--- config.mk ---
export PLATFORM = ihp-sg13g2
export DESIGN_NAME = remote_controller_param
export DESIGN_NICKNAME = d
export VERILOG_FILES = /design/src/rtl/remote_controller_param.sv
export SDC_FILE = /design/constraint.sdc
export NUM_CORES = 1
export LEC_CHECK = 0
export ABC_AREA = 1
export BUFFER_PORTS_ARGS = -buffer_cell sg13g2_buf_2
export CAP_MARGIN = 30
export CORE_UTILIZATION = 55
export DETAILED_ROUTE_END_ITERATION = 7
export PLACE_DENSITY = 0.84
export SETUP_SLACK_MARGIN = 0.05
export SYNTH_ARGS = -nofsm -noshare
export SYNTH_HDL_FRONTEND = slang
export SYNTH_SLANG_ARGS = --single-unit
--- constraint.sdc ---
create_clock -name clk -period 5.4 [get_ports clk]
set_input_delay 0.27 -clock clk [delete_from_list [all_inputs] [get_ports clk]]
set_output_delay 0.27 -clock clk [all_outputs]
set_load 0.02 [all_outputs]
--- src/rtl/remote_controller_param.sv ---
// Serial remote-control frame decoder: start sequence, custom code, key and
// inverted key, with validation, repeat counting and an error pulse.
module remote_controller_param #(
    parameter int unsigned             CUSTOM_BITS  = 16,
    parameter int unsigned             KEY_BITS     = 8,
    parameter int unsigned             CHECK_CUSTOM = 1,
    parameter logic [CUSTOM_BITS-1:0]  CUSTOM_ID    = '0,
    parameter int unsigned             MAX_KEY      = 31,
    parameter int unsigned             READY_CYCLES = 3
) (
    input  logic                   clk,
    input  logic                   reset,
    input  logic                   serial,
    output logic                   ready,
    output logic [KEY_BITS-1:0]    remote_key,
    output logic [CUSTOM_BITS-1:0] custom_code,
    output logic                   frame_error,
    output logic [7:0]             repeat_count
);

    localparam int unsigned CNT_W = 32;

    typedef enum logic [2:0] {
        IDLE,
        WAIT_HIGH,
        CUSTOM,
        KEY,
        INV,
        CHECK,
        VALID
    } state_t;

    state_t                 state, state_d;
    logic [CNT_W-1:0]       cnt, cnt_d;
    logic [CUSTOM_BITS-1:0] custom_sr, custom_sr_d;
    logic [KEY_BITS-1:0]    key_sr, key_sr_d;
    logic [KEY_BITS-1:0]    inv_sr, inv_sr_d;
    logic [KEY_BITS-1:0]    last_key, last_key_d;
    logic                   last_valid, last_valid_d;
    logic                   ready_d;
    logic [KEY_BITS-1:0]    remote_key_d;
    logic [CUSTOM_BITS-1:0] custom_code_d;
    logic                   frame_error_d;
    logic [7:0]             repeat_count_d;
    logic                   frame_ok_c;

    // Frame acceptance: complementary key pair, key in range, custom code match if enabled
    always_comb begin
        frame_ok_c = ((key_sr ^ inv_sr) == {KEY_BITS{1'b1}})
                  && (CNT_W'(key_sr) <= CNT_W'(MAX_KEY))
                  && ((CHECK_CUSTOM == 0) || (custom_sr == CUSTOM_ID));
    end

    // Next-state and next-output logic
    always_comb begin
        state_d        = state;
        cnt_d          = cnt;
        custom_sr_d    = custom_sr;
        key_sr_d       = key_sr;
        inv_sr_d       = inv_sr;
        last_key_d     = last_key;
        last_valid_d   = last_valid;
        ready_d        = ready;
        remote_key_d   = remote_key;
        custom_code_d  = custom_code;
        frame_error_d  = 1'b0;
        repeat_count_d = repeat_count;

        case (state)
            IDLE: begin
                cnt_d       = '0;
                custom_sr_d = '0;
                key_sr_d    = '0;
                inv_sr_d    = '0;
                if (!serial) state_d = WAIT_HIGH;
            end
            WAIT_HIGH: begin
                if (serial) state_d = CUSTOM;
            end
            CUSTOM: begin
                custom_sr_d = {custom_sr[CUSTOM_BITS-2:0], serial};
                if (cnt == CNT_W'(CUSTOM_BITS - 1)) begin
                    cnt_d   = '0;
                    state_d = KEY;
                end else begin
                    cnt_d = cnt + CNT_W'(1);
                end
            end
            KEY: begin
                key_sr_d = {key_sr[KEY_BITS-2:0], serial};
                if (cnt == CNT_W'(KEY_BITS - 1)) begin
                    cnt_d   = '0;
                    state_d = INV;
                end else begin
                    cnt_d = cnt + CNT_W'(1);
                end
            end
            INV: begin
                inv_sr_d = {inv_sr[KEY_BITS-2:0], serial};
                if (cnt == CNT_W'(KEY_BITS - 1)) begin
                    cnt_d   = '0;
                    state_d = CHECK;
                end else begin
                    cnt_d = cnt + CNT_W'(1);
                end
            end
            CHECK: begin
                cnt_d = '0;
                if (frame_ok_c) begin
                    state_d       = VALID;
                    ready_d       = 1'b1;
                    remote_key_d  = key_sr;
                    custom_code_d = custom_sr;
                    if (last_valid && (key_sr == last_key)) begin
                        repeat_count_d = (repeat_count == 8'hFF) ? 8'hFF : repeat_count + 8'd1;
                    end else begin
                        repeat_count_d = 8'd0;
                    end
                    last_key_d   = key_sr;
                    last_valid_d = 1'b1;
                end else begin
                    state_d        = IDLE;
                    frame_error_d  = 1'b1;
                    repeat_count_d = 8'd0;
                    last_valid_d   = 1'b0;
                end
            end
            VALID: begin
                if (cnt == CNT_W'(READY_CYCLES - 1)) begin
                    cnt_d        = '0;
                    state_d      = IDLE;
                    ready_d      = 1'b0;
                    remote_key_d = {KEY_BITS{1'b1}};
                end else begin
                    cnt_d = cnt + CNT_W'(1);
                end
            end
            default: state_d = IDLE;
        endcase
    end

    // State, datapath and output registers
    always_ff @(posedge clk) begin
        if (reset) begin
            state        <= IDLE;
            cnt          <= '0;
            custom_sr    <= '0;
            key_sr       <= '0;
            inv_sr       <= '0;
            last_key     <= '0;
            last_valid   <= 1'b0;
            ready        <= 1'b0;
            remote_key   <= {KEY_BITS{1'b1}};
            custom_code  <= '0;
            frame_error  <= 1'b0;
            repeat_count <= 8'd0;
        end else begin
            state        <= state_d;
            cnt          <= cnt_d;
            custom_sr    <= custom_sr_d;
            key_sr       <= key_sr_d;
            inv_sr       <= inv_sr_d;
            last_key     <= last_key_d;
            last_valid   <= last_valid_d;
            ready        <= ready_d;
            remote_key   <= remote_key_d;
            custom_code  <= custom_code_d;
            frame_error  <= frame_error_d;
            repeat_count <= repeat_count_d;
        end
    end

endmodule

**Word-level counts from Yosys, hierarchy flattened**

Cells that the tools add are included.

- Bits in registers: 110
- Output and inout bits: 34
- Input port bits: 3
- Word-level logic and storage cells: 78

- Magnitude comparators: 1
- Equality and inequality tests: 19
- Reductions and logical operators: 16
- Bitwise logic cells: 2
- Mux-type cells: 26
- $add $sub $neg: 2

Operator list:

| operator | count |
|---|---|
| $pmux W32 S4 | 1 |
| $mux W32 | 3 |
| $pmux W8 S2 | 3 |
| $mux W8 | 5 |
| $add A32 B1 Y32 const B | 1 |
| $eq A32 B2 Y1 const B | 1 |
| $eq A32 B3 Y1 const B | 1 |
| $eq A32 B4 Y1 const B | 1 |
| $pmux W16 S2 | 1 |
| $mux W3 | 7 |
| $pmux W3 S7 | 1 |
| $eq A8 B8 Y1 const B | 2 |
| $logic_not A16 Y1 | 1 |
| $ne A2 B2 Y1 const B | 7 |
| $eq A3 B3 Y1 const B | 3 |
| $add A8 B1 Y8 const B | 1 |
| $eq A8 B8 Y1 | 1 |
| $le A8 B5 Y1 const B | 1 |
| $reduce_bool A2 Y1 | 4 |
| $xor A8 B8 Y8 | 1 |
| $eq A3 B2 Y1 const B | 2 |
| $reduce_and A6 Y1 | 1 |
| $reduce_or A2 Y1 | 3 |
| $mux W1 | 4 |
| other kinds (8) | 10 |

**Logic depth before layout (Yosys ltp)**

Gate-level depths: netlist of the first run.

- Depth after elaboration: 6
- Gate-level depth with buffers: 15
- Gate-level depth less buffers: 14

**Worst setup path after synthesis of the first run**

No wires, ideal clock.

- Path type: register to register
- Start point: reg state[0]
- End point: reg cnt[31]
- Required time: 5274 ps
- Library setup time: 126 ps
- Arrival: 1815 ps
- Stages on the path, launching flop included: 16
- Period minus slack after synthesis: 1941 ps
- Buffers on the path: 2
- Slack: 3459 ps
- Cells stage by stage: dfrbpq_1 -> buf_8 -> nand3_1 -> nand3_1 -> buf_8 -> nand3_1 -> nor3_2 -> nand4_1 -> nor3_2 -> nand3_1 -> nor3_2 -> nand3_1 -> nor3_2 -> nand2_1 -> nand2_1 -> a21oi_1

- Longest elaborated chain between the ends: 3
- Elaborated cells between the ends (all ways): 10
- Those cells by class: 5 x eq/ne; 1 x mux; 4 x reduce/logical

Ends and longest elaborated chain:

| item | line | text |
|---|---|---|
| from (decl) | 33 | `state_t state, state_d;` |
| from (signal assigned) | 158 | `state <= state_d;` |
| $eq A3 B3 Y1, or another cell as far along | 69 | `case (state)` |
| $reduce_or A2 Y1 (no line) | n/a |  |
| $pmux W32 S4 / $reduce_bool A4 Y1 (equally long branches) | n/a |  |
| to (signal assigned) | 159 | `cnt <= cnt_d;` |
| to (decl) | 34 | `logic [CNT_W-1:0] cnt, cnt_d;` |

Parallel ways exist; a longest one is shown, timed or not.
A chain may end at the register's enable or synchronous reset.

**Final worst setup path of the first run**

- Start point: reg cnt[1]
- End point: reg cnt[31]

- Longest elaborated chain between the ends: 3
- Elaborated cells between the ends (all ways): 8
- Those cells by class: 1 x add/sub; 3 x eq/ne; 4 x mux

Ends and longest elaborated chain:

| item | line |
|---|---|
| $add A32 B1 Y32, or another cell as far along | n/a |
| $mux W32 (on tied branches) | n/a |
| $pmux W32 S4 * | 69 |

Mark *: on every way between the ends. The rest lies on a longest branch, timed or not.

==> impl_results.md, run 1 <==
- Status: complete, but fails checks
- Failing checks: fanout limit
- Critical Path RT: around 5.6 ns
- Max cap viols: 0
- Initial Utilization: 0.562
- CTS Sinks: 110
- # fillers: 845
- CP endpoint kind: register
- Post-Route Skew: between 0.006 and 0.007 ns
- Arrival @ worst endpoint: between 2 and 2.5 ns
- Worst-Margin Slew: around 0.41 ns
- Final worst slack: approximately 3.1 ns
- GRT overflow: 0
- Clock buffer depth: 2
- Period Utilization, post-route: 0.418
- Achievable Freq: 0.443 GHz
- H-tree depth: 4
- Bufs and invs on worst path: 0
- Post-synthesis sequential area ratio: 0.571
- # placed instances: ~730
- Fin crit period: 2.26 ns
- Critical path cell sequence: nand3_1, nor3_1, nand3_1, nor3_2, nand4_1, nor3_2, nand3_1, nor3_2, nand3_1, nor3_2, nand3_1, a21oi_1
- Setup_tns: 0 ns
- Syn_area_per_cell: between 15 and 20 µm²
- Metal3 GRT Util: 0.108
- DR pass1 iterations: 4
- CORE AREA: approximately 17,000 µm²
- Synth-to-layout area growth: 16.2%
- Peak supply drop: around 2.7 mV
- Metal4 WL: between 800 and 900 µm
- Hold Slack: 0.116 ns
- Hold-fix buffers, CTS: 0
- HP Class: primary input to register
- Pins over their fanout limit: 1
- Initial antenna violation count: 0
- Antenna viol nets, final: 0
- Most used cell along the critical path: nand3_1
- Ports: 37
- Vias in the first global route: between 4k and 5k
- Total Die Area: between 20,000 and 30,000 µm²
- Starting DRC count in detailed routing: approximately 210
- Setup Buffers After CTS: 0
- Clock Latency Late Sink: around 0.34 ns
- WL Metal2: 8700 µm
- Fin cells: about 750
- Hpwl dp: roughly 12,000 µm
- Library cells used by synthesis: 26
- Tapcells: 0
- Die X: ~170 µm
- Most frequent cells in the layout: 110 x dfrbpq_1, 110 x tiehi, 87 x nor2_1, 68 x nand2_1, 65 x inv_1
- Clock Tree Root: buf_4
- Post-DR vias/cell: a little under 6
- Critical Path Max Stage Delay: roughly 0.23 ns
- Final hold vios: 0
- Pwr dens: 156 nW/µm²
- Metal4 Use GR: 0.00246
- Metal2 Resource Use GR: 0.221
- Layout cell share with drive strength beyond 1: 0.0772
- Layout Nets: about 750
- Total CTS buffers: 17
- GRT Util Overall: 0.0795
- Slew Viols, Final: 0
- Setup violations, final: 0
- IO Port Bufs: 36
- Worst path slowest cell: dfrbpq_1
- Most used routing layer: Metal2
- Cell Area, Synth: roughly 9400 µm²
- DR WL/cell: ~21 µm
- YS warnings: 1
- Count of state elements after synthesis: 110
- Gp weighted congestion: approximately 0.48
- Startpoint Class: register
- CP delay by family, top: simple AND/OR/NAND/NOR gates
- First-pass GRT wire length: 25,900 µm
- Clock-pin slew on the worst setup and hold paths: ~0.040 ns
- Vias post-DR: between 4k and 5k
- Setup CP Type: register to register
- Ant. Diodes: 0
- Post-cts gate resize count: 0
- Pre-CTS setup slack: 3.20 ns
- Power, Total: about 1700 µW
- Pin count of the biggest net entering global routing: 17
- Cell row count: 34
- Routed WL: between 15,000 and 20,000 µm
- Residual DRC: 0
- Leak Pwr: ~0.41 µW
- RSZ-0062 raised after global routing: false
- Routed wl Metal3: around 6000 µm
- Max-slew headroom: 0.837
- Syn Inst Count: ~580
- Die height: around 170 µm
- CTS tree: built
- Crit-path max FO: 5
==> metal layers <==
layer | vias up | share of wire
Metal3 | 154 | 0.39
Metal1 | 2280 | -
Metal2 | 1945 | 0.55
Metal5 | - | 0
Metal4 | 0 | 0.054
==> cells by family (layout without fill, tap and decap cells) <==
family | Yosys count | count (layout) | synth area share
simple gates | 287 | 287 | 0.266
flops | 110 | 110 | 0.571
compound gates | 94 | 94 | 0.0984
buf+inv | 84 | 145 | 0.0560
xor+xnor | 5 | 5 | 0.00769
other cells | 1 | 110 | 0.000769
==> flip-flops by register name, summed over array words and instances, names as in the netlist <==
signal and cells:
last_key 8, custom_code 16, last_valid 1, custom_sr 16, key_sr 8, frame_error 1
ready 1, inv_sr 8, repeat_count 8, cnt 32, state 3, remote_key 8
==> synthesized netlist by cell type (all sizes together) <==
| master | instances | area, µm² |
|---|---|---|
| inv | 63 | 343 |
| and2 | 7 | 63.5 |
| nand2b | 4 | 36.3 |
| nor2 | 88 | 642 |
| tiehi | 1 | 7.26 |
| xor2 | 2 | 29.0 |
| nor3 | 35 | 347 |
| nand3 | 19 | 172 |
| a221oi | 2 | 29.0 |
| dfrbpq | 110 | 5390 |
| nand2 | 68 | 494 |
| o21ai | 31 | 281 |
| xnor2 | 3 | 43.5 |
| a22oi | 34 | 369 |
| and3 | 25 | 318 |
| a21o | 1 | 12.7 |
| nor2b | 13 | 118 |
| nor4 | 15 | 163 |
| nand3b | 1 | 12.7 |
| or4 | 3 | 43.5 |
| buf | 21 | 185 |
| a21oi | 26 | 236 |
| nand4 | 9 | 98.0 |
==> metrics by stage <==
step | cell area [µm²] | utilization
after floorplan | 10200 | -
final | 11000 | 0.653
after global placement | 10600 | 0.629
after detailed placement | 10600 | 0.629
after global routing | 11000 | 0.653
after CTS | 11000 | 0.653
==> worst reg2reg max path, delay by kind of cell (launching register included) <==
kind	cells	stage delay [ns]
AOI/OAI and AO/OA	1	0.09
DFF	1	0.23
and+or+nand+nor	11	1.83
==> worst paths after layout <==
kind,from,end,slack [ns],depth (start not counted)
worst min register to register,custom_code[10]$_SDFFE_PP0P_,custom_code[10]$_SDFFE_PP0P_,0.28,1
worst min-delay path,reset,cnt[4]$_SDFFE_PP0P_,0.12,2
worst max-delay path,cnt[1]$_SDFFE_PP0P_,cnt[31]$_SDFFE_PP0P_,3.14,12
worst max register to register,cnt[1]$_SDFFE_PP0P_,cnt[31]$_SDFFE_PP0P_,3.14,12
==> final cells by class <==
cell class | instances | area, µm² | share of cell area
multi-input combinational | 386 | 3510 | 0.320
inverter | 63 | 343 | 0.0313
sequential | 110 | 5390 | 0.491
tie | 110 | 798 | 0.0728
clock inverter | 2 | 10.9 | 0.000993
clock buffer | 17 | 392 | 0.0357
timing repair buffer | 63 | 523 | 0.0477
==> power by group <==
| part | switching [µW] | internal, µW |
|---|---|---|
| Clock | 189 | 225 |
| Combinational | 129 | 41.3 |
| Sequential | 11.5 | 1110 |
| Total | 330 | 1380 |
Power figures use the tool's default switching activity.
==> run 2: changes to the inputs <==
--- a/config.mk
+++ b/config.mk
@@ -8,9 +8,9 @@
 export ABC_AREA = 1
 export BUFFER_PORTS_ARGS = -buffer_cell sg13g2_buf_2
 export CAP_MARGIN = 30
-export CORE_UTILIZATION = 55
+export CORE_UTILIZATION = 54
 export DETAILED_ROUTE_END_ITERATION = 7
-export PLACE_DENSITY = 0.84
+export PLACE_DENSITY = 0.86
 export SETUP_SLACK_MARGIN = 0.05
 export SYNTH_ARGS = -nofsm -noshare
 export SYNTH_HDL_FRONTEND = slang
==> constraint.sdc (replaced) <==
create_clock -name clk -period 2 [get_ports clk]
set_input_delay 0.1 -clock clk [delete_from_list [all_inputs] [get_ports clk]]
set_output_delay 0.1 -clock clk [all_outputs]
set_load 0.02 [all_outputs]
==> run 2 against run 1 <==
Net effect:
- the flow finishes with violations (fanout limit, setup timing)
- setup slack lost 3.2 ns
- combinational power rose to 2.8 times the previous value
- sequential cell count unchanged
- worst hold slack improved by 0.17 ns
- cell count increased by 3.5%
- sequential share of layout area fell by 1.2 points
- clock skew fell by 0.0021 ns
- register-to-register slack got worse by 3.2 ns
- first-iteration DRC count up 36%
- utilization rose by 1.1 points
==> impl_results.md, run 2 (synthesized netlist as in run 1, its figures left out) <==
- Status: complete, but fails checks
- Failing checks: fanout limit, setup timing
- Metal3 GRT Util: 0.108
- Die X: roughly 170 µm
- Clock-pin slew on the worst setup and hold paths: approximately 0.040 ns
- Psw: 914 µW
- Final hold vios: 0
- DR WL/cell: 21.1 µm
- HP Start: reset
- HP Class: primary input to register
- Period Utilization, post-route: 1.01
- Crit-path max FO: 5
- Top flop regs: cnt (32), custom_code (16), custom_sr (16)
- Antenna viol nets, final: 0
- Metal4 Use GR: 0.00522
- Setup_tns: -0.0282 ns
- Clock buffer depth: 2
- Gp weighted congestion: ~0.48
- Worst reg2reg path depth: 13
- # placed instances: 737
- RSZ-0062 raised after global routing: true
- Leak Pwr: 0.403 µW
- Clock Latency Late Sink: roughly 0.34 ns
- Post-DR vias/cell: between 5 and 6
- Layout cell share with drive strength beyond 1: 0.0940
- Achievable Freq: slightly below 0.5 GHz
- Pin count of the biggest net entering global routing: 17
- CP endpoint kind: register
- Placed Area: ~11,000 µm²
- H-tree depth: 4
- Worst-Margin Slew: roughly 0.33 ns
- Metal2 Resource Use GR: 0.223
- Pins over their fanout limit: 1
- Pwr dens: roughly 410 nW/µm²
- Slew Viols, Final: 0
- IO Port Bufs: 36
- Layout Nets: approximately 800
- Starting DRC count in detailed routing: approximately 290
- Setup violations, final: 1
- Tapcells: 0
- Internal: ~3700 µW
- CORE AREA: between 15,000 and 20,000 µm²
- GRT overflow: 0
- DR pass1 iterations: 4
- Fin cells: a little under 800
- Final worst slack: -0.0282 ns
- Setup CP Type: register to register
- Routed WL: roughly 16,000 µm
- Reg power frac: 0.654
- WHS Path Cells: 3
- CTS tree: built
- Clock share of power: 0.241
- Most frequent cells in the layout: 110 x tiehi, 108 x dfrbpq_1, 83 x nor2_1, 66 x nand2_1, 64 x inv_1
- First-pass GRT wire length: between 20,000 and 30,000 µm
- Ports: 37
- CTS Sinks: between 100 and 150
- Switching Share: 0.197
- Post-Route Skew: just under 0.005 ns
- Vias post-DR: approximately 4.5k
- Reg with most FFs: cnt
- Total Die Area: between 20,000 and 30,000 µm²
- Max-slew headroom: 0.868
- Clock Tree Root: buf_4
- Ant. Diodes: 0
- Max reg flops: 32
- Crit. Startpoint: cnt[1]$_SDFFE_PP0P_
- Cell row count: 34
- Vias in the first global route: between 4k and 5k
- Synth-to-layout area growth: 19.1%
- Residual DRC: 0
- Startpoint Class: register
- Combinational Power Share: 0.104
- Arrival @ worst endpoint: around 2.2 ns
- Hpwl dp: 12,300 µm
- Peak supply drop: 6.43 mV
- Most common cell after layout, fill and taps aside: tiehi
- Initial Utilization: 0.558
- Die height: about 170 µm
- Critical Path RT: 2.21 ns
- Max cap viols: 0
- Worst r2r src: cnt[1]$_SDFFE_PP0P_
- GRT Util Overall: 0.0805
- Most used routing layer: Metal2
- Initial antenna violation count: 0
- Total CTS buffers: 17
- Fin crit period: 2.03 ns
- Final instance area: about 11,000 µm²
## run 2: changes by cell type in the layout (fill, tap and decap cells not counted), moves of 2 or more
cell | previous run | this run
dfrbpq_2 | 0 | 2
buf_1 | 27 | 48
buf_2 | 36 | 38
nor3_1 | 31 | 29
nor3_2 | 4 | 6
nand2_2 | 0 | 2
nor2_1 | 87 | 83
nor2_2 | 1 | 5
dfrbpq_1 | 110 | 108
dlygate4sd3_1 | 0 | 2
nand2_1 | 68 | 66
## run 2: worst paths after layout
path | slack (ns) | end
worst min-delay path | 0.28 | ready$_SDFFE_PP0P_
worst max register to register | -0.03 | cnt[31]$_SDFFE_PP0P_
worst max-delay path | -0.03 | cnt[31]$_SDFFE_PP0P_
worst min register to register | 0.28 | custom_code[2]$_SDFFE_PP0P_
## run 2: power by group through the flow
stage | clock, µW | combinational (µW) | sequential, µW
after floorplan | 0 | 362 | 3060
after global placement | 0 | 427 | 3070
after detailed placement | 0 | 452 | 3070
after CTS | 1140 | 457 | 3040
after global routing | 1210 | 540 | 3040
final | 1120 | 484 | 3040
## run 2: critical path, stage by stage (launching register included)
cell and delay [ns]:
dfrbpq_2 0.21, nand3_1 0.15, nor3_2 0.16, nand3_1 0.14, nor3_2 0.13, nand4_1 0.17, nor3_2 0.16, nand3_1 0.14
nor3_2 0.14, nand3_1 0.09, buf_4 0.10, nor3_2 0.13, nand3_1 0.11, a21oi_1 0.08
## run 2: final cells by class
class                           count  area, µm²
Multi-Input combinational cell    386       3560
Fill cell                         832       5670
Clock inverter                      2       10.9
Timing Repair Buffer               89        740
Inverter                           63        345
Sequential cell                   110       5390
Clock buffer                       17        392
Tie cell                          110        798
## run 2: timing repair
item | CTS | global route
pin swaps | 3 | 14
resized for setup | 1 | 11
endpoints found under the setup margin | 2 | 18
setup buffers | 4 | 16
cloned | 0 | 0
hold buffers | 2 | 0
endpoints found under the hold margin | 6 | 0
## run 2: through the flow
stage / hold WS, ns / utilization / total power, µW / setup slack (ns)
after floorplan: 0.223 / - / 3420 / 0.0591
after global placement: 0.267 / 0.627 / 3490 / 0.127
after detailed placement: 0.273 / 0.627 / 3520 / -0.00489
after CTS: 0.273 / 0.655 / 4640 / 0.0658
after global routing: 0.270 / 0.665 / 4790 / -0.234
final: 0.284 / 0.665 / 4650 / -0.0282
## run 2: per-layer routing
layer	share of wire	routed length, µm
Metal2	0.55	9070
Metal3	0.38	6250
Metal4	0.064	1050
Metal5	0	0
